The PDK used here is ASAP7 with modified .lib files: the timing, capacitance and power values were changed, while the .lef, .gds and wire RC files are unchanged. All results below are for the modified .lib, and differ from what the original PDK gives.

===== src/rtl/ysyx_23060229_pkg.sv =====
// Shared definitions for the memory arbiter: transfer size codes,
// arbiter FSM states and transaction owner identifiers.
package ysyx_23060229_pkg;

  // Size encoding used on every wen/ren port.
  localparam logic [1:0] SZ_NONE = 2'b00;
  localparam logic [1:0] SZ_BYTE = 2'b01;
  localparam logic [1:0] SZ_HALF = 2'b10;
  localparam logic [1:0] SZ_WORD = 2'b11;

  typedef enum logic [1:0] {
    ST_IDLE = 2'd0,
    ST_REQ  = 2'd1,
    ST_RESP = 2'd2
  } state_e;

  typedef enum logic {
    OWN_IF = 1'b0,
    OWN_LS = 1'b1
  } owner_e;

endpackage


===== src/rtl/ysyx_23060229_rr_arbiter.sv =====
// Two-way round-robin picker. A lone requester always wins; on a tie the
// requester that was not granted last wins. Grant is one-hot:
// bit 0 = instruction fetch, bit 1 = load/store.
module ysyx_23060229_rr_arbiter
  import ysyx_23060229_pkg::*;
(
  input  logic       if_valid,
  input  logic       ls_valid,
  input  owner_e     last_grant,
  output logic [1:0] grant
);

  // Pick the winner from the current valids and the previous winner.
  always_comb begin
    // NOTE: every combinational output gets a default first so no path leaves it unassigned (no latch).
    grant = 2'b00;
    if (if_valid && ls_valid) begin
      grant = (last_grant == OWN_LS) ? 2'b01 : 2'b10;
    end else if (if_valid) begin
      grant = 2'b01;
    end else if (ls_valid) begin
      grant = 2'b10;
    end
  end

endmodule


===== src/rtl/ysyx_23060229_mem_arbiter.sv =====
// Shares one memory port between instruction fetch (IF) and load/store (LS).
// One transaction in flight at a time: IDLE accepts and registers a request,
// REQ presents it to memory until accepted, RESP waits for the memory
// response and forwards it to the owner. LS requests with no read and no
// write complete locally without touching memory.
module ysyx_23060229_mem_arbiter
  import ysyx_23060229_pkg::*;
#(
  parameter int ADDR_WIDTH = 32,
  parameter int DATA_WIDTH = 32
) (
  input  logic                  clk,
  input  logic                  rst,

  input  logic                  if_req_valid,
  output logic                  if_req_ready,
  input  logic [ADDR_WIDTH-1:0] if_addr,
  output logic                  if_resp_valid,
  output logic [DATA_WIDTH-1:0] if_rdata,

  input  logic                  ls_req_valid,
  output logic                  ls_req_ready,
  input  logic [ADDR_WIDTH-1:0] ls_addr,
  input  logic [1:0]            ls_wen,
  input  logic [1:0]            ls_ren,
  input  logic [DATA_WIDTH-1:0] ls_wdata,
  output logic                  ls_resp_valid,
  output logic [DATA_WIDTH-1:0] ls_rdata,

  output logic                  mem_req_valid,
  input  logic                  mem_req_ready,
  output logic [ADDR_WIDTH-1:0] mem_addr,
  output logic [1:0]            mem_wen,
  output logic [1:0]            mem_ren,
  output logic [DATA_WIDTH-1:0] mem_wdata,
  input  logic                  mem_resp_valid,
  input  logic [DATA_WIDTH-1:0] mem_rdata,

  output logic                  busy
);

  state_e                state_q, state_d;
  owner_e                owner_q, owner_d;
  owner_e                last_grant_q, last_grant_d;
  logic [ADDR_WIDTH-1:0] addr_q, addr_d;
  logic [1:0]            wen_q, wen_d;
  logic [1:0]            ren_q, ren_d;
  logic [DATA_WIDTH-1:0] wdata_q, wdata_d;

  logic [1:0] grant;
  logic       can_accept;
  logic       no_access;
  logic       resp_fire;

  ysyx_23060229_rr_arbiter u_rr_arbiter (
    .if_valid   (if_req_valid),
    .ls_valid   (ls_req_valid),
    .last_grant (last_grant_q),
    .grant      (grant)
  );

  // Readies are offered only in IDLE and are forced low while reset is held.
  assign can_accept   = (state_q == ST_IDLE) && rst;
  assign if_req_ready = can_accept && grant[0];
  assign ls_req_ready = can_accept && grant[1];

  // A transaction with neither read nor write never reaches memory; it
  // answers on its first RESP cycle instead of waiting for mem_resp_valid.
  assign no_access = (wen_q == SZ_NONE) && (ren_q == SZ_NONE);
  assign resp_fire = (state_q == ST_RESP) && (no_access || mem_resp_valid);

  // Next-state and capture logic for the accepted transaction.
  always_comb begin
    state_d      = state_q;
    owner_d      = owner_q;
    last_grant_d = last_grant_q;
    addr_d       = addr_q;
    wen_d        = wen_q;
    ren_d        = ren_q;
    wdata_d      = wdata_q;
    unique case (state_q)
      ST_IDLE: begin
        if (if_req_ready) begin
          owner_d      = OWN_IF;
          last_grant_d = OWN_IF;
          addr_d       = if_addr;
          wen_d        = SZ_NONE;
          ren_d        = SZ_WORD;
          wdata_d      = '0;
          state_d      = ST_REQ;
        end else if (ls_req_ready) begin
          owner_d      = OWN_LS;
          last_grant_d = OWN_LS;
          addr_d       = ls_addr;
          wen_d        = ls_wen;
          // A request carrying both a write and a read is issued as a write.
          ren_d        = (ls_wen != SZ_NONE) ? SZ_NONE : ls_ren;
          wdata_d      = ls_wdata;
          state_d      = ((ls_wen == SZ_NONE) && (ls_ren == SZ_NONE)) ? ST_RESP : ST_REQ;
        end
      end
      ST_REQ: begin
        if (mem_req_ready) begin
          state_d = ST_RESP;
        end
      end
      ST_RESP: begin
        if (resp_fire) begin
          state_d = ST_IDLE;
        end
      end
      default: begin
        state_d = ST_IDLE;
      end
    endcase
  end

  // State and transaction registers; reset abandons any in-flight transaction.
  always_ff @(posedge clk or negedge rst) begin
    if (!rst) begin
      // NOTE: sequential state is updated with <= so every flop samples pre-edge values.
      state_q      <= ST_IDLE;
      owner_q      <= OWN_IF;
      last_grant_q <= OWN_LS;
      addr_q       <= '0;
      wen_q        <= SZ_NONE;
      ren_q        <= SZ_NONE;
      wdata_q      <= '0;
    end else begin
      state_q      <= state_d;
      owner_q      <= owner_d;
      last_grant_q <= last_grant_d;
      addr_q       <= addr_d;
      wen_q        <= wen_d;
      ren_q        <= ren_d;
      wdata_q      <= wdata_d;
    end
  end

  // Memory request side comes straight from the registered fields.
  assign mem_req_valid = (state_q == ST_REQ);
  assign mem_addr      = addr_q;
  assign mem_wen       = wen_q;
  assign mem_ren       = ren_q;
  assign mem_wdata     = wdata_q;

  // Response is steered to the owner only; the other side stays at zero.
  assign if_resp_valid = resp_fire && (owner_q == OWN_IF);
  assign ls_resp_valid = resp_fire && (owner_q == OWN_LS);
  assign if_rdata      = if_resp_valid ? mem_rdata : '0;
  assign ls_rdata      = (ls_resp_valid && !no_access) ? mem_rdata : '0;

  assign busy = (state_q != ST_IDLE);

endmodule


===== config.mk =====
export PLATFORM = asap7
export DESIGN_NAME = ysyx_23060229_mem_arbiter
export DESIGN_NICKNAME = d
export VERILOG_FILES = /design/src/rtl/ysyx_23060229_pkg.sv /design/src/rtl/ysyx_23060229_rr_arbiter.sv /design/src/rtl/ysyx_23060229_mem_arbiter.sv
export SDC_FILE = /design/constraint.sdc
export NUM_CORES = 1
export LEC_CHECK = 0
export ABC_AREA = 1
export BUFFER_PORTS_ARGS = -buffer_cell BUFx2_ASAP7_75t_R
export CORE_MARGIN = 0.75
export CORE_UTILIZATION = 25
export CORNER = WC
export CTS_BUF_LIST = BUFx8_ASAP7_75t_R
export DETAILED_ROUTE_END_ITERATION = 6
export GPL_ROUTABILITY_DRIVEN = 0
export GPL_TIMING_DRIVEN = 0
export PLACE_DENSITY = 0.57
export SETUP_SLACK_MARGIN = 40.0
export SYNTH_ARGS = -nofsm -noshare
export SYNTH_HDL_FRONTEND = slang
export SYNTH_SLANG_ARGS = --single-unit
export WC_NLDM_LIB_FILES = /design/modified/asap7sc7p5t_AO_RVT_SS_nldm_211120.lib /design/modified/asap7sc7p5t_INVBUF_RVT_SS_nldm_220122.lib /design/modified/asap7sc7p5t_OA_RVT_SS_nldm_211120.lib /design/modified/asap7sc7p5t_SIMPLE_RVT_SS_nldm_211120.lib /design/modified/asap7sc7p5t_SEQ_RVT_SS_nldm_220123.lib

===== constraint.sdc =====
# times in ps, capacitances in fF
create_clock -name clk -period 1190 [get_ports clk]
set_clock_uncertainty 5 [all_clocks]
set_input_delay 178.5 -clock clk [delete_from_list [all_inputs] [get_ports clk]]
set_output_delay 178.5 -clock clk [all_outputs]
set_load 1 [all_outputs]

===== asap7_excerpts/config.mk =====
# Some lines of asap7/config.mk
# The design's config.mk overrides what is set with ?=.
export DONT_USE_CELLS          = *x1p*_ASAP7* *xp*_ASAP7*
export DONT_USE_CELLS          += SDF* ICG*
export IO_PLACER_H             ?= M4
export IO_PLACER_V             ?= M5
export MIN_ROUTING_LAYER       ?= M2
export MIN_CLK_ROUTING_LAYER   ?= M4
export MAX_ROUTING_LAYER       ?= M7

===== asap7_excerpts/tech.lef =====
# Some lines of asap7/lef/asap7_tech_1x_201209.lef
LAYER M2
  TYPE ROUTING ;
  DIRECTION HORIZONTAL ;
  WIDTH 0.018 ;
  PITCH 0.045 0.036 ;
END M2
LAYER M3
  TYPE ROUTING ;
  DIRECTION VERTICAL ;
  PITCH 0.036 ;
  WIDTH 0.018 ;
END M3
LAYER M4
  TYPE ROUTING ;
  DIRECTION HORIZONTAL ;
  PITCH 0.048 ;
  WIDTH 0.024 ;
END M4
LAYER M5
  TYPE ROUTING ;
  DIRECTION VERTICAL ;
  PITCH 0.048 ;
  WIDTH 0.024 ;
END M5
LAYER M6
  TYPE ROUTING ;
  DIRECTION HORIZONTAL ;
  PITCH 0.064 ;
  WIDTH 0.032 ;
END M6
LAYER M7
  TYPE ROUTING ;
  DIRECTION VERTICAL ;
  PITCH 0.064 ;
  WIDTH 0.032 ;
  TYPE ROUTING ;
  DIRECTION VERTICAL ;
END M7
# Some lines of asap7/lef/asap7sc7p5t_28_R_1x_220121a.lef
SITE asap7sc7p5t
  CLASS CORE ;
  SIZE 0.054 BY 0.270 ;
END asap7sc7p5t

===== asap7_excerpts/setRC.tcl =====
# Some lines of asap7/setRC.tcl
# kohm/um and fF/um, for estimates until the routed wires are extracted.
set_layer_rc -layer M2 -resistance 4.62311E-02 -capacitance 1.84542E-01
set_layer_rc -layer M3 -resistance 3.63251E-02 -capacitance 1.53955E-01
set_layer_rc -layer M4 -resistance 2.03083E-02 -capacitance 1.89434E-01
set_layer_rc -layer M5 -resistance 1.93005E-02 -capacitance 1.71593E-01
set_layer_rc -layer M6 -resistance 1.18619E-02 -capacitance 1.76146E-01
set_layer_rc -layer M7 -resistance 1.25311E-02 -capacitance 1.47030E-01
set_wire_rc -signal -resistance 3.23151E-02 -capacitance 1.73323E-01
set_wire_rc -clock -resistance 5.13971E-02 -capacitance 1.44549E-01

===== asap7_excerpts/modified/cells.lib =====
/* modified .lib (not the original values) */
/* An excerpt, not the whole library; the values are the modified ones that the flow read. It holds,
   for a selection of cell families, the type with the most instances after synthesis (run 1). Some
   cells of the worst setup path after synthesis (run 1) are included. Delay tables are given for
   some arcs of that path, cut to the rows and columns near its slews and loads. The other tables
   are samples, cut to their first index points. All files have the units and conditions of the
   first. Everything else is left out. */
/* /design/modified/asap7sc7p5t_AO_RVT_SS_nldm_211120.lib (modified) */
library (asap7sc7p5t_AO_RVT_SS_nldm_211120) {
  delay_model : table_lookup;
  capacitive_load_unit (1,ff);
  leakage_power_unit : "1pW";
  time_unit : "1ps";
  voltage_unit : "1V";
  nom_voltage : 0.63;
  lu_table_template (delay_template_7x7_x1) {
    variable_1 : input_net_transition;
    variable_2 : total_output_net_capacitance;
  }
  power_lut_template (power_template_7x7_x1) {
    variable_1 : input_transition_time;
    variable_2 : total_output_net_capacitance;
  }
  cell (AOI22x1_ASAP7_75t_R) {
    area : 0.1458;
    leakage_power () {
      value : 4325.27;
    }
    pin (Y) {
      direction : output;
      function : "(!A1 * !B1) + (!A1 * !B2) + (!A2 * !B1) + (!A2 * !B2)";
      timing () {
        related_pin : "A1";
        timing_sense : negative_unate;
        timing_type : combinational;
        cell_rise (delay_template_7x7_x1) {
          index_1 ("5, 10");
          index_2 ("0.72, 1.44");
          values ( \
            "17.4469, 22.1369", \
            "18.9936, 23.5901" \
          );
        }
      }
      internal_power () {
        related_pin : "B2";
        when : "(!A1 * !A2 * B1)";
        rise_power (power_template_7x7_x1) {
          index_1 ("5, 10");
          index_2 ("0.72, 1.44, 2.88");
          values ( \
            "0.376427, 0.378892, 0.380925", \
            "0.371214, 0.374491, 0.378417" \
          );
        }
      }
    }
    pin (A1) {
      direction : input;
      capacitance : 0.790125;
      rise_capacitance : 0.790125;
      fall_capacitance : 0.779654;
    }
    pin (A2) {
      direction : input;
      capacitance : 0.897672;
      rise_capacitance : 0.897672;
      fall_capacitance : 0.897312;
    }
    pin (B1) {
      direction : input;
      capacitance : 0.720902;
      rise_capacitance : 0.720902;
      fall_capacitance : 0.7186;
    }
    pin (B2) {
      direction : input;
      capacitance : 0.83068;
      rise_capacitance : 0.822992;
      fall_capacitance : 0.83068;
    }
  }
}
/* /design/modified/asap7sc7p5t_INVBUF_RVT_SS_nldm_220122.lib (modified) */
library (asap7sc7p5t_INVBUF_RVT_SS_nldm_211120) {
  lu_table_template (delay_template_7x7_x1) {
    variable_1 : input_net_transition;
    variable_2 : total_output_net_capacitance;
  }
  power_lut_template (power_template_7x7_x1) {
    variable_1 : input_transition_time;
    variable_2 : total_output_net_capacitance;
  }
  cell (BUFx3_ASAP7_75t_R) {
    area : 0.08748;
    leakage_power () {
      value : 7807.63;
    }
    pin (Y) {
      direction : output;
      function : "A";
    }
    pin (A) {
      direction : input;
      capacitance : 0.476043;
      rise_capacitance : 0.476001;
      fall_capacitance : 0.476043;
    }
  }
  cell (BUFx6f_ASAP7_75t_R) {
    area : 0.1458;
    pin (Y) {
      direction : output;
      function : "A";
      timing () {
        related_pin : "A";
        timing_sense : positive_unate;
        timing_type : combinational;
        cell_fall (delay_template_7x7_x1) {
          index_1 ("20, 40");
          index_2 ("2.88, 5.76, 11.52, 23.04");
          values ( \
            "37.7387, 42.1722, 49.5679, 62.6616", \
            "46.7523, 51.216, 58.573, 71.6199" \
          );
        }
      }
    }
    pin (A) {
      direction : input;
      capacitance : 0.906584;
      rise_capacitance : 0.906584;
      fall_capacitance : 0.905596;
    }
  }
  cell (INVx1_ASAP7_75t_R) {
    area : 0.04374;
    leakage_power () {
      value : 1732.54;
    }
    pin (Y) {
      direction : output;
      function : "!A";
      timing () {
        related_pin : "A";
        timing_sense : negative_unate;
        timing_type : combinational;
        cell_fall (delay_template_7x7_x1) {
          index_1 ("20, 40, 80, 160, 320");
          index_2 ("0.72, 1.44, 2.88");
          values ( \
            "16.5184, 21.4064, 30.0808", \
            "22.274, 29.1815, 39.586", \
            "30.0385, 39.9961, 54.5945", \
            "40.6487, 54.3986, 74.5146", \
            "54.408, 73.7799, 102.044" \
          );
        }
      }
      internal_power () {
        related_pin : "A";
        rise_power (power_template_7x7_x1) {
          index_1 ("5, 10");
          index_2 ("0.72, 1.44, 2.88");
          values ( \
            "0.0699912, 0.0710717, 0.0718398", \
            "0.0679904, 0.0695305, 0.0704359" \
          );
        }
      }
    }
    pin (A) {
      direction : input;
      capacitance : 0.503526;
      rise_capacitance : 0.503526;
      fall_capacitance : 0.502957;
    }
  }
}
/* /design/modified/asap7sc7p5t_OA_RVT_SS_nldm_211120.lib (modified) */
library (asap7sc7p5t_OA_RVT_SS_nldm_211120) {
  lu_table_template (delay_template_7x7_x1) {
    variable_1 : input_net_transition;
    variable_2 : total_output_net_capacitance;
  }
  cell (OA21x2_ASAP7_75t_R) {
    area : 0.10206;
    leakage_power () {
      value : 3369.17;
    }
    pin (Y) {
      direction : output;
      function : "(A1 * B) + (A2 * B)";
      timing () {
        related_pin : "A1";
        timing_sense : positive_unate;
        timing_type : combinational;
        cell_rise (delay_template_7x7_x1) {
          index_1 ("5, 10, 20");
          index_2 ("1.44, 2.88");
          values ( \
            "38.3506, 45.7194", \
            "40.2951, 47.674", \
            "44.6795, 52.0233" \
          );
        }
      }
    }
    pin (A1) {
      direction : input;
      capacitance : 0.538655;
      rise_capacitance : 0.533748;
      fall_capacitance : 0.538655;
    }
    pin (A2) {
      direction : input;
      capacitance : 0.57007;
      rise_capacitance : 0.57007;
      fall_capacitance : 0.569252;
    }
    pin (B) {
      direction : input;
      capacitance : 0.558188;
      rise_capacitance : 0.558188;
      fall_capacitance : 0.551824;
    }
  }
}
/* /design/modified/asap7sc7p5t_SIMPLE_RVT_SS_nldm_211120.lib (modified) */
library (asap7sc7p5t_SIMPLE_RVT_SS_nldm_211120) {
  lu_table_template (delay_template_7x7_x1) {
    variable_1 : input_net_transition;
    variable_2 : total_output_net_capacitance;
  }
  cell (AND2x2_ASAP7_75t_R) {
    area : 0.08748;
    leakage_power () {
      value : 5375.13;
    }
    pin (Y) {
      direction : output;
      function : "(A * B)";
      timing () {
        related_pin : "A";
        timing_sense : positive_unate;
        timing_type : combinational;
        cell_rise (delay_template_7x7_x1) {
          index_1 ("5, 10, 20");
          index_2 ("1.44, 2.88, 5.76");
          values ( \
            "32.5813, 39.1143, 50.6207", \
            "34.2232, 40.7529, 52.2674", \
            "37.2394, 43.7488, 55.2597" \
          );
        }
      }
    }
    pin (A) {
      direction : input;
      capacitance : 0.474346;
      rise_capacitance : 0.474346;
      fall_capacitance : 0.463383;
    }
    pin (B) {
      direction : input;
      capacitance : 0.519811;
      rise_capacitance : 0.519281;
      fall_capacitance : 0.519811;
    }
  }
  cell (NAND2x1_ASAP7_75t_R) {
    area : 0.08748;
    leakage_power () {
      value : 2253.98;
    }
    pin (Y) {
      direction : output;
      function : "(!A) + (!B)";
      timing () {
        related_pin : "A";
        timing_sense : negative_unate;
        timing_type : combinational;
        cell_rise (delay_template_7x7_x1) {
          index_1 ("5, 10");
          index_2 ("0.72, 1.44");
          values ( \
            "17.2097, 22.6666", \
            "19.1, 24.6038" \
          );
        }
      }
    }
    pin (A) {
      direction : input;
      capacitance : 0.767666;
      rise_capacitance : 0.767666;
      fall_capacitance : 0.740709;
    }
    pin (B) {
      direction : input;
      capacitance : 0.767289;
      rise_capacitance : 0.767212;
      fall_capacitance : 0.767289;
    }
  }
  cell (NOR2x1_ASAP7_75t_R) {
    area : 0.08748;
    leakage_power () {
      value : 2691.53;
    }
    pin (Y) {
      direction : output;
      function : "(!A * !B)";
      timing () {
        related_pin : "B";
        timing_sense : negative_unate;
        timing_type : combinational;
        cell_rise (delay_template_7x7_x1) {
          index_1 ("20, 40, 80, 160");
          index_2 ("0.72, 1.44, 2.88");
          values ( \
            "15.6881, 20.1847, 29.09", \
            "19.4685, 25.5188, 35.1123", \
            "24.1455, 32.103, 45.0889", \
            "29.3531, 40.2083, 57.5139" \
          );
        }
      }
    }
    pin (A) {
      direction : input;
      capacitance : 0.68635;
      rise_capacitance : 0.666557;
      fall_capacitance : 0.68635;
    }
    pin (B) {
      direction : input;
      capacitance : 0.697627;
      rise_capacitance : 0.697627;
      fall_capacitance : 0.69637;
    }
  }
  cell (OR4x2_ASAP7_75t_R) {
    area : 0.11664;
    leakage_power () {
      value : 2368.14;
    }
    pin (Y) {
      direction : output;
      function : "(A) + (B) + (C) + (D)";
      timing () {
        related_pin : "D";
        timing_sense : positive_unate;
        timing_type : combinational;
        cell_fall (delay_template_7x7_x1) {
          index_1 ("10, 20, 40");
          index_2 ("2.88, 5.76");
          values ( \
            "67.9097, 77.7246", \
            "69.4977, 79.3253", \
            "72.1812, 82.0138" \
          );
        }
      }
    }
    pin (A) {
      direction : input;
      capacitance : 0.524785;
      rise_capacitance : 0.524785;
      fall_capacitance : 0.522062;
    }
    pin (B) {
      direction : input;
      capacitance : 0.48238;
      rise_capacitance : 0.476904;
      fall_capacitance : 0.48238;
    }
    pin (C) {
      direction : input;
      capacitance : 0.480126;
      rise_capacitance : 0.473669;
      fall_capacitance : 0.480126;
    }
    pin (D) {
      direction : input;
      capacitance : 0.497121;
      rise_capacitance : 0.488243;
      fall_capacitance : 0.497121;
    }
  }
  cell (TIEHIx1_ASAP7_75t_R) {
    area : 0.04374;
    leakage_power () {
      value : 2.68588;
    }
    pin (H) {
      direction : output;
      function : "1";
    }
  }
}
/* /design/modified/asap7sc7p5t_SEQ_RVT_SS_nldm_220123.lib (modified) */
library (asap7sc7p5t_SEQ_RVT_SS_nldm_220123) {
  lu_table_template (delay_template_7x7) {
    variable_1 : input_net_transition;
    variable_2 : total_output_net_capacitance;
  }
  power_lut_template (passive_power_template_7x1) {
    variable_1 : input_transition_time;
  }
  cell (DFFASRHQNx1_ASAP7_75t_R) {
    area : 0.37908;
    leakage_power () {
      value : 8689.53;
    }
    pin (QN) {
      direction : output;
      function : "IQN";
      timing () {
        related_pin : "CLK";
        timing_sense : non_unate;
        timing_type : rising_edge;
        cell_rise (delay_template_7x7) {
          index_1 ("5, 10");
          index_2 ("2.88, 5.76");
          values ( \
            "128.072, 157.527", \
            "130.518, 159.972" \
          );
        }
      }
    }
    pin (CLK) {
      direction : input;
      capacitance : 0.351525;
      rise_capacitance : 0.351525;
      fall_capacitance : 0.351051;
      internal_power () {
        when : "(!D * !RESETN * !SETN * !QN)";
        rise_power (passive_power_template_7x1) {
          index_1 ("5, 10");
          values ( \
            "0.167692, 0.16645" \
          );
        }
      }
    }
    pin (D) {
      direction : input;
      capacitance : 0.427527;
      rise_capacitance : 0.427527;
      fall_capacitance : 0.422571;
    }
    pin (RESETN) {
      direction : input;
      capacitance : 0.57026;
      rise_capacitance : 0.57026;
      fall_capacitance : 0.567863;
    }
    pin (SETN) {
      direction : input;
      capacitance : 0.831392;
      rise_capacitance : 0.831392;
      fall_capacitance : 0.830979;
    }
    ff (IQN,IQNN) {
      clear : "!SETN";
      clocked_on : "CLK";
      next_state : "!D";
      preset : "!RESETN";
    }
  }
}

The following results are with the modified .lib, not the original.
# Use of the excerpt's cells after synthesis (run 1)
[synth_cells_by_type]
columns = ["lib_cell", "n", "area_um2"]
rows = [
  ["INVx1", 142, 6.211],
  ["DFFASRHQNx1", 72, 27.294],
  ["NOR2x1", 44, 3.849],
  ["NAND2x1", 39, 3.412],
  ["AOI22x1", 34, 4.957],
  ["BUFx3", 33, 2.887],
  ["BUFx6f", 15, 2.187],
  ["OA21x2", 2, 0.204],
  ["AND2x2", 2, 0.175],
  ["OR4x2", 1, 0.117],
  ["TIEHIx1", 1, 0.044],
  ["types not in the excerpt (11)", 136, 17.088],
  ["total", 521, 68.424],
]

# Cell delays on the worst setup path before layout (run 1)
# Ideal clock, no wire load.
[synth_path_start]
kind = "register to output"
launch_clock_arrival_ps = 0.0
[synth_arcs]
columns = ["lib_cell", "pins", "edge_in_out", "in_slew_ps", "load_cap_fF", "cell_delay_ps"]
rows = [
  ["DFFASRHQNx1", "CLK to QN", "rise to rise", 0.0, 4.09, 138.0],
  ["INVx1", "A to Y", "rise to fall", 103.5, 1.95, 50.0],
  ["NOR2x1", "B to Y", "fall to rise", 53.9, 1.79, 30.5],
  ["INVx1", "A to Y", "rise to fall", 40.0, 0.50, 20.1],
  ["OR4x2", "D to Y", "fall to fall", 19.9, 4.11, 73.7],
  ["BUFx6f", "A to Y", "fall to fall", 36.6, 6.96, 51.2],
  ["NOR2x1", "B to Y", "fall to rise", 25.5, 1.00, 18.6],
]
[synth_capture]
t_arrival_ps = 382.1
required_time_ps = 1006.5
setup_slack_ps = 624.4

The following results are with the modified .lib, not the original.
==> results of run 1 <==
-- flip-flops by register name, indices dropped and copies added (netlist names) --
name,flops
last_grant_q,1
mem_addr,32
mem_ren,2
mem_wdata,32
mem_wen,2
owner_q,1
state_q,2
-- worst paths after layout --
| check | endpoint | slack [ps] | depth (start not counted) |
|---|---|---|---|
| hold reg to reg | mem_addr[9] | 98 | 1 |
| max in group asynchronous | last_grant_q | 905 | 3 |
| hold / removal | mem_addr[7] | 74 | 1 |
| min in group clk | mem_addr[9] | 98 | 1 |
| setup / recovery | if_req_ready | 375 | 8 |
| setup reg to reg | mem_addr[16] | 727 | 7 |
-- metrics by stage --
step	cell area, µm²	util (%)
final	97.9	36.0
after detailed placement	95.8	35.2
after CTS	97.9	36.0
after global placement	95.1	35.0
after floorplan	71.5	-
after global routing	97.9	36.0
-- logic make-up after synthesis --
kind of cell / Yosys count / share of synthesized area (%)
buffers and inverters: 216 / 21.1
and+or+nand+nor: 121 / 19.3
AOI/OAI and AO/OA: 111 / 19.6
DFF: 72 / 39.9
other: 1 / 0.0639
-- cell type report --
| class | instances | area (µm²) | area share (%) |
|---|---|---|---|
| flip-flops and latches | 72 | 27.3 | 27.9 |
| multi-input cells | 232 | 26.7 | 27.2 |
| repair buffers | 277 | 20.7 | 21.2 |
| plain buffers | 67 | 7.79 | 7.95 |
| inverters | 149 | 6.65 | 6.79 |
| well taps | 122 | 3.56 | 3.63 |
| tie cells | 72 | 3.15 | 3.22 |
| clock buffers | 9 | 1.57 | 1.61 |
| clock inverters | 7 | 0.539 | 0.551 |
-- routing by layer --
layer	vias up	global-route usage [%]	part of all wire, %
M5	0	3.35	7.3
M2	2814	14.8	40
M3	357	12.5	43
M1	2209	-	-
M6	0	0	0
M7	-	0	0
M4	151	2.48	9.4
-- power groups by stage --
stage	clock network (mW)	logic (mW)	registers (mW)
finish	0.0370	0.162	0.0891
global route	0.0406	0.174	0.0911
CTS	0.0385	0.165	0.0894
detailed placement	0	0.165	0.0901
global placement	0	0.164	0.0902
floorplan	0	0.115	0.0880
-- layout by cell type, fill, tap and decap left out --
master / n
AND2x2_ASAP7_75t_R: 2
AO21x1_ASAP7_75t_R: 33
AO22x1_ASAP7_75t_R: 34
AOI21x1_ASAP7_75t_R: 8
AOI22x1_ASAP7_75t_R: 34
BUFx12f_ASAP7_75t_R: 7
BUFx16f_ASAP7_75t_R: 2
BUFx2_ASAP7_75t_R: 286
BUFx3_ASAP7_75t_R: 33
BUFx4_ASAP7_75t_R: 1
BUFx6f_ASAP7_75t_R: 15
BUFx8_ASAP7_75t_R: 9
DFFASRHQNx1_ASAP7_75t_R: 72
INVx1_ASAP7_75t_R: 142
INVx2_ASAP7_75t_R: 7
INVx3_ASAP7_75t_R: 3
INVx4_ASAP7_75t_R: 4
NAND2x1_ASAP7_75t_R: 39
NAND3x2_ASAP7_75t_R: 1
NOR2x1_ASAP7_75t_R: 44
NOR2x2_ASAP7_75t_R: 1
NOR3x1_ASAP7_75t_R: 32
OA21x2_ASAP7_75t_R: 2
OR3x1_ASAP7_75t_R: 1
OR4x2_ASAP7_75t_R: 1
TIEHIx1_ASAP7_75t_R: 72
==> results.yml, run 1 <==
run_status:
  result_of_the_run: "completed"
global_route:
  pin_count_of_the_biggest_net_entering_global_routing: 30
  gr-usage-all-layers_pct: 6.69
  vias_in_the_first_global_route: 5511
  grt_first_pass_wirelength_mm: 2.72
  global_route.overflow_total: 0
placement:
  detailed_place_hpwl_mm: 1.47
  placement.io_buffers: 275
  pre_cts_slack_ps: 365
  placed_cells_incl_taps: 991
routing:
  detail-route-antenna-nets: 0
  wl_m4_um: 170
  post-route-drc-count: 0
  drtIter0Drc: 76
  drt_wl_total_mm: 1.81
  vias: 5531
  wl_per_cell_um: 1.80
  route.m3.wl_um: 780
  viasPerCell: 5.49
  routed_length_on_m2_um: 725
  dr.pass1.iters: 2
worst_setup_path:
  cp-start-kind: "primary input"
  critical-path-slowest-cell: "BUFx4_ASAP7_75t_R"
  r2r_start: "last_grant_q"
  crit_path_max_incr_delay_ps: 74
  worstSetupEndpointType: "output port"
  cp_cell_sequence: "BUFx4 -> BUFx16f -> BUFx16f -> NAND3x2 -> NOR2x1 -> BUFx6f -> BUFx12f -> BUFx2"
  path_max_fanout: 29
  crit_buf_inv: 6
  family_of_cells_with_the_greatest_summed_delay_on_the_critical_path: "buffers and inverters"
  timing.critical_path.from: "rst"
  worst-setup-path-type: "in -> out"
  critical_path_arrival_ps: 632
  critical_path_required_ps: 1007
  critical-path-top-cell-by-count: "BUFx16f_ASAP7_75t_R"
power_and_ir_drop:
  post_layout_total_power_mw: 0.288
  p_comb_share_pct: 56.2
  peakVddDrop_uv: 853
  power_switching_mw: 0.108
  p_sw_share_pct: 37.6
  power_density_over_the_cells_nw_per_um2: 2940
  leakagePower_nw: 2720
  internal_power_mw: 0.177
  power_frac_clock_pct: 12.8
  power.share.sequential_pct: 30.9
yosys:
  seq_area_frac_synth_pct: 39.9
  yosys-top-cells-area: "DFFASRHQNx1_ASAP7_75t_R, INVx1_ASAP7_75t_R, NOR3x1_ASAP7_75t_R"
  synth.ff_latch_count: 72
  most_frequent_cell_after_synthesis: "INVx1_ASAP7_75t_R"
  synth_area_leader_cell: "DFFASRHQNx1_ASAP7_75t_R"
  share_of_flip_flops_with_an_asynchronous_set_or_reset_pct: 100
  post_synth_most_frequent_cells: "INVx1_ASAP7_75t_R, DFFASRHQNx1_ASAP7_75t_R, NOR2x1_ASAP7_75t_R"
  dominantRegCellSynth: "DFFASRHQNx1_ASAP7_75t_R"
  netlist.area_leader.share_pct: 39.9
  yosysWarningCount: 1
  synthesis.area_per_instance_um2: 0.131
  netlist_instances: 521
  synth.distinct_cells: 22
  syn_area_um2: 68.4
clocking:
  cts_repair_resize_count: 0
  postCtsSetupBuffers: 0
  cts_max_path_buffers: 2
  clock_tree.htree_level_count: 3
  numClockSinks: 72
  ctsHoldBuffers: 0
  cts.reportedPaths.clkPinSlew_ps: 32
  clock_latency_ps: 98
  cts_inserted_buffers: 9
  clock_tree_from_tritoncts: "built"
  clock_tree.root_cell: "BUFx8_ASAP7_75t_R"
cells_and_area:
  antenna-diode-count: 0
  final_layout_size_suffix_gt1_share_pct: 42.3
  finish.net_count: 1018
  syn2layout_area_growth_pct: 43.1
  fillers: 1435
  fin_cells: 1007
worst_hold_path:
  hp-class: "in -> async"
timing:
  final.setup.tns_ps: 0
  whs_ps: 73.6
  clock.fmax_ghz: 1.23
  slew-limit-headroom_pct: 63.3
  final_worst_path_period_share_pct: 68.5
  timing.final.crit_period_ps: 815
  final-setup-viol-count: 0
  post-route-worst-setup-slack_ps: 375
  hold_viol_final: 0
  worst_slew_pin_slew_ps: 117
  timing_max_transition_violations_final: 0
  rsz0062_at_grt: "no"
floorplan:
  start_util_pct: 25.1
  io-pin-count: 276
  die_height_um: 18.0
  die-area_um2: 326
  die_w_um: 18.0
  placement_rows: 61
  floorplan.core_area_um2: 272
flow_run:
  cap_viol_max_count: 0
Power figures use the tool's default switching activity.
==> inputs of run 2 (changes only) <==
Settings changed: ABC_AREA 1 to 0, PLACE_DENSITY 0.57 to 0.58.
Clock period 1190 ps to 850 ps, I/O delays scaled along.
The following results are with the modified .lib, not the original.
==> run 2 against run 1 <==
Effect of this change: clock power grew 43%; cell area is 8.6% lower; die area is 11% lower; global-route usage rose by 0.30 points; core utilization grew 1.5 points; sequential cell count did not move; critical path type is now reg -> out; critical endpoint is now ls_rdata[2]; largest cell class is now flip-flops and latches; largest power group unchanged.
==> results.yml, run 2 <==
placement:
  pre_cts_slack_ps: 208
  placement.io_buffers: 275
  detailed_place_hpwl_mm: 1.34
  dpl-instance-area_um2: 87.3
routing:
  wl_per_cell_um: 1.83
  wl_m4_um: 220
  route.m3.wl_um: 729
  routed_length_on_m2_um: 604
  dr.pass1.iters: 4
  post-route-drc-count: 0
  vias: 5185
  drt_wl_total_mm: 1.69
  drtIter0Drc: 70
  viasPerCell: 5.64
  detail-route-antenna-nets: 0
timing:
  hold_viol_final: 0
  timing.final.crit_period_ps: 703
  final-setup-viol-count: 0
  timing_max_transition_violations_final: 0
  post-route-worst-setup-slack_ps: 147
  clock.fmax_ghz: 1.42
  whs_ps: 25.7
  final_worst_path_period_share_pct: 82.7
  final.setup.tns_ps: 0
  slew-limit-headroom_pct: 70.6
  worst_slew_pin_slew_ps: 94.0
  rsz0062_at_grt: "no"
global_route:
  grt_first_pass_wirelength_mm: 2.53
  vias_in_the_first_global_route: 5141
  pin_count_of_the_biggest_net_entering_global_routing: 34
  global_route.overflow_total: 0
  gr-usage-all-layers_pct: 6.99
worst_setup_path:
  timing.critical_path.from: "mem_ren[1]"
  worst-setup-path-type: "reg -> out"
  critical_path_arrival_ps: 570
  critical_path.endpoint: "ls_rdata[2]"
  cells_on_worst_reg2reg_path: 8
  worstSetupEndpointType: "output port"
  critical_path_required_ps: 718
  path_max_fanout: 10
  cp-start-kind: "register"
  regToRegSetupSlack_ps: 327
  crit-reg2reg-capture: "mem_wdata[28]"
  r2r_start: "state_q[1]"
power_and_ir_drop:
  power.share.sequential_pct: 33.1
  p_comb_share_pct: 53.3
  power_switching_mw: 0.133
  p_sw_share_pct: 34.4
  post_layout_total_power_mw: 0.387
  power_density_over_the_cells_nw_per_um2: 4330
  peakVddDrop_uv: 948
  internal_power_mw: 0.252
  leakagePower_nw: 2660
  power_frac_clock_pct: 13.7
floorplan:
  start_util_pct: 25.2
  floorplan.core_area_um2: 239
  die_w_um: 17.0
  die_height_um: 17.0
  placement_rows: 57
  die-area_um2: 289
  io-pin-count: 276
yosys:
  seq_area_frac_synth_pct: 45.4
  synth_area_leader_cell: "DFFASRHQNx1_ASAP7_75t_R"
  synth.distinct_cells: 25
  synth.ff_latch_count: 72
  netlist.area_leader.share_pct: 45.4
  yosysWarningCount: 1
  synthesis.area_per_instance_um2: 0.136
  most_frequent_cell_after_synthesis: "INVx1_ASAP7_75t_R"
  yosys-top-cells-area: "DFFASRHQNx1_ASAP7_75t_R, AND2x2_ASAP7_75t_R, OA22x2_ASAP7_75t_R"
  syn_area_um2: 60.2
  dominantRegCellSynth: "DFFASRHQNx1_ASAP7_75t_R"
  post_synth_most_frequent_cells: "INVx1_ASAP7_75t_R, DFFASRHQNx1_ASAP7_75t_R, AND2x2_ASAP7_75t_R"
  share_of_flip_flops_with_an_asynchronous_set_or_reset_pct: 100
  netlist_instances: 441
clocking:
  cts_inserted_buffers: 9
  cts_repair_resize_count: 0
  clock_tree.htree_level_count: 3
  cts_max_path_buffers: 2
  ctsHoldBuffers: 0
  numClockSinks: 72
  clock_tree_from_tritoncts: "built"
  clock_tree.root_cell: "BUFx8_ASAP7_75t_R"
  cts.reportedPaths.clkPinSlew_ps: 30
  clock_latency_ps: 98
  postCtsSetupBuffers: 0
cells_and_area:
  layout_common_cells: "BUFx2_ASAP7_75t_R, INVx1_ASAP7_75t_R, DFFASRHQNx1_ASAP7_75t_R, TIEHIx1_ASAP7_75t_R, AND2x2_ASAP7_75t_R"
  antenna-diode-count: 0
  mostFrequentLayoutCell: "BUFx2_ASAP7_75t_R"
  fillers: 1281
  final_design_area_no_fill_um2: 89.5
  finish.net_count: 938
  syn2layout_area_growth_pct: 48.7
  final_layout_size_suffix_gt1_share_pct: 57.6
run_status:
  result_of_the_run: "completed"
worst_hold_path:
  hp-class: "in -> async"
flow_run:
  cap_viol_max_count: 0
==> run 2: cell types whose count changed in the layout (fill, tap and decap cells not counted), sizes merged, moves of 8 or more <==
cell / previous run / this run
AND2: 2 / 66
NOR2: 45 / 37
INV: 156 / 83
NOR3: 32 / 0
OA22: 0 / 32
AOI22: 34 / 0
NAND2: 39 / 1
==> run 2: worst min-delay path by stage <==
| stage | endpoint | slack, ps | cells after the start |
|---|---|---|---|
| 5_1_grt | mem_addr[5] | 21 | 1 |
| 3_5_place_dp | mem_ren[0] | 139 | 2 |
| 4_1_cts | mem_addr[5] | 23 | 1 |
| 6_report | mem_addr[8] | 26 | 1 |
| 3_3_place_gp | mem_ren[1] | 137 | 2 |
| 2_1_floorplan | last_grant_q | 66 | 0 |
==> run 2: routing by layer <==
metal	track usage, %	vias up	part of all wire, %
M1	-	2018	-
M4	3.19	148	13
M7	0	-	0
M2	14.4	2642	36
M5	3.74	0	7.8
M3	13.2	377	43
M6	0	0	0
==> run 2: cell type report <==
| class | instances | area (µm²) | share of cell area, % |
|---|---|---|---|
| Inverter | 77 | 3.41 | 3.81 |
| Sequential cell | 72 | 27.3 | 30.5 |
| Clock inverter | 6 | 0.423 | 0.473 |
| Clock buffer | 10 | 1.75 | 1.96 |
| Tap cell | 114 | 3.32 | 3.72 |
| Timing Repair Buffer | 277 | 20.7 | 23.2 |
| Tie cell | 72 | 3.15 | 3.52 |
| Multi-Input combinational cell | 223 | 23.3 | 26.0 |
| Buffer | 68 | 6.14 | 6.86 |
==> run 2: kinds of logic (layout without fill, tap and decap cells) <==
kind of cell / count (synthesis) / in the layout / share of synthesized area (%)
DFF: 72 / 72 / 45.4
other: 1 / 72 / 0.0727
AOI/OAI and AO/OA: 105 / 105 / 21.2
buffers and inverters: 145 / 438 / 15.9
and+or+nand+nor: 118 / 118 / 17.5
==> run 2: through the flow <==
stage               cells  utilization [%]
floorplan             512                -
global placement      901             36.3
detailed placement    903             36.6
CTS                   919             37.5
global route          919             37.5
finish                919             37.5
==> run 2: power groups by stage <==
stage	registers (mW)	logic, mW	clock network, mW
after detailed placement	0.130	0.209	0
after global routing	0.131	0.222	0.0571
after floorplan	0.127	0.140	0
after global placement	0.129	0.209	0
final	0.128	0.206	0.0530
after CTS	0.128	0.210	0.0546
==> run 2: critical path, cell delays in order (launching register included) <==
cell	delay [ps]
DFFASRHQNx1_ASAP7_75t_R	142
AND4x1_ASAP7_75t_R	57
INVx1_ASAP7_75t_R	21
AND5x1_ASAP7_75t_R	87
BUFx2_ASAP7_75t_R	78
AND2x2_ASAP7_75t_R	49
BUFx2_ASAP7_75t_R	36
==> inputs of run 3 (changes only) <==
Clock period 850 ps to 650 ps, I/O delays scaled along.
The following results are with the modified .lib, not the original.
==> run 3 against run 2 <==
Effect of this change: cell area increased by 11%; count of clock-buffer cells in the layout unchanged; global-route usage is 0.36 points higher; core utilization is 4.3 points higher; clock power increased by 30%; combinational power up 47%; critical endpoint is now ls_rdata[19]; largest power group unchanged.
==> results.yml, run 3 (same netlist as run 2, synthesis figures left out) <==
global_route:
  vias_in_the_first_global_route: 5281
  groute.layer.m2.usage_pct: 14.9
  grt_busiest_layer: "M2"
  globalRoutem4Util_pct: 3.12
  global_route.overflow_total: 0
  m3_usage_pct: 14.5
  gr-usage-all-layers_pct: 7.34
  pin_count_of_the_biggest_net_entering_global_routing: 34
  grt_first_pass_wirelength_mm: 2.64
clocking:
  clock_tree.root_cell: "BUFx8_ASAP7_75t_R"
  clock_tree_from_tritoncts: "built"
  cts_inserted_buffers: 9
  numClockSinks: 72
  cts.reportedPaths.clkPinSlew_ps: 30
  cts_max_path_buffers: 2
  clock_latency_ps: 98
  clock_tree.htree_level_count: 3
routing:
  vias: 5372
  post-route-drc-count: 0
  wl_per_cell_um: 1.98
  viasPerCell: 5.72
  drtIter0Drc: 56
  drt_wl_total_mm: 1.86
  detail-route-antenna-nets: 0
  dr.pass1.iters: 3
power_and_ir_drop:
  leakagePower_nw: 3880
  power_density_over_the_cells_nw_per_um2: 5400
  post_layout_total_power_mw: 0.538
  peakVddDrop_uv: 1280
floorplan:
  die_height_um: 17.0
  floorplan.core_area_um2: 239
  die-area_um2: 289
  start_util_pct: 25.2
  io-pin-count: 276
  die_w_um: 17.0
  placement_rows: 57
timing:
  rsz0062_at_grt: "yes"
  worst_slew_pin_slew_ps: 97.2
  final_worst_path_period_share_pct: 96.3
  slew-limit-headroom_pct: 69.6
  final-setup-viol-count: 0
  timing_max_transition_violations_final: 0
  hold_viol_final: 0
  post-route-worst-setup-slack_ps: 24.2
  timing.final.crit_period_ps: 626
  clock.fmax_ghz: 1.60
  whs_ps: 27.4
cells_and_area:
  syn2layout_area_growth_pct: 65.7
  final_design_area_no_fill_um2: 99.7
  layout_common_cells: "BUFx2_ASAP7_75t_R, INVx1_ASAP7_75t_R, BUFx6f_ASAP7_75t_R, DFFASRHQNx1_ASAP7_75t_R, TIEHIx1_ASAP7_75t_R"
  finish.net_count: 958
  final_layout_size_suffix_gt1_share_pct: 58.9
  fin_cells: 939
  mostFrequentLayoutCell: "BUFx2_ASAP7_75t_R"
  antenna-diode-count: 0
worst_setup_path:
  cp-start-kind: "register"
  cp_cell_sequence: "BUFx6f -> INVx1 -> AND5x2 -> BUFx6f -> AND2x2 -> BUFx3"
  critical-path-top-cell-by-count: "BUFx6f_ASAP7_75t_R"
  critical_path_required_ps: 548
  r2r_start: "state_q[1]"
  crit-reg2reg-capture: "mem_wdata[28]"
  crit_path_max_incr_delay_ps: 120
  cells_on_worst_reg2reg_path: 9
  critical-path-slowest-cell: "DFFASRHQNx1_ASAP7_75t_R"
  path_max_fanout: 7
  worstSetupEndpointType: "output port"
  worst-setup-path-type: "reg -> out"
  critical_path_arrival_ps: 523
  regToRegSetupSlack_ps: 82
placement:
  detailed_place_hpwl_mm: 1.34
  dpl-instance-area_um2: 87.3
  pre_cts_slack_ps: 67.5
  placed_cells_incl_taps: 903
  placement.io_buffers: 275
run_status:
  result_of_the_run: "completed"
flow_run:
  cap_viol_max_count: 0
worst_hold_path:
  hp-class: "in -> async"
-- run 3: how the worst max path moves through the flow --
stage               start            to  slack (ps)  cells after the start
3_3_place_gp          rst  ls_req_ready        -171                      7
4_1_cts        mem_ren[1]  ls_rdata[31]          20                      6
6_report       state_q[1]  ls_rdata[19]          24                      6
5_1_grt        mem_wen[0]  ls_rdata[10]           1                      6
3_5_place_dp          rst  ls_req_ready          67                      7
2_1_floorplan  mem_ren[1]  ls_rdata[10]         160                      5
-- run 3: per-layer routing --
metal  vias to the layer above  share of wire [%]  wire length (µm)
M1                        2058                  -                 -
M2                        2799                 36               679
M3                         367                 45               847
M4                         148                 11               204
M5                           0                7.0               131
M6                           0                  0                 0
M7                           -                  0                 0
-- run 3: cell type report --
type                            instances  area, µm²
Tie cell                               72       3.15
Inverter                               77       3.43
Clock buffer                           10       1.75
Sequential cell                        72       27.3
Buffer                                 68       6.66
Tap cell                              114       3.32
Fill cell                            1221        139
Multi-Input combinational cell        223       26.6
Timing Repair Buffer                  297       27.0
Clock inverter                          6      0.423
-- run 3: power breakdown --
| group | internal (mW) | leakage (nW) | switching [mW] |
|---|---|---|---|
| Clock | 0.0345 | 106 | 0.0346 |
| Sequential | 0.144 | 363 | 0.0222 |
| Combinational | 0.172 | 3410 | 0.127 |
| Total | 0.351 | 3880 | 0.183 |
-- run 3: through the flow --
step                      util [%]  TNS [ps]
after global placement        36.3     -9529
after CTS                     39.4         0
after floorplan                  -         0
after detailed placement      36.6         0
final                         41.8         0
after global routing          41.8         0
-- run 3: timing repair --
| action | 4_1_cts | 5_1_grt |
|---|---|---|
| hold endpoints to repair | 13 | 0 |
| cloned | 6 | 0 |
| setup buffers | 12 | 1 |
| setup endpoints to repair | 62 | 65 |
| hold buffers | 1 | 0 |
| pin swaps | 8 | 34 |
| gates resized for setup | 101 | 119 |
-- run 3: worst max-delay path: cells and delay by family, from the launching register on --
family	cells	cell delay [ps]
buffers and inverters	4	167
flip-flops	1	120
AND/OR/NAND/NOR	2	137
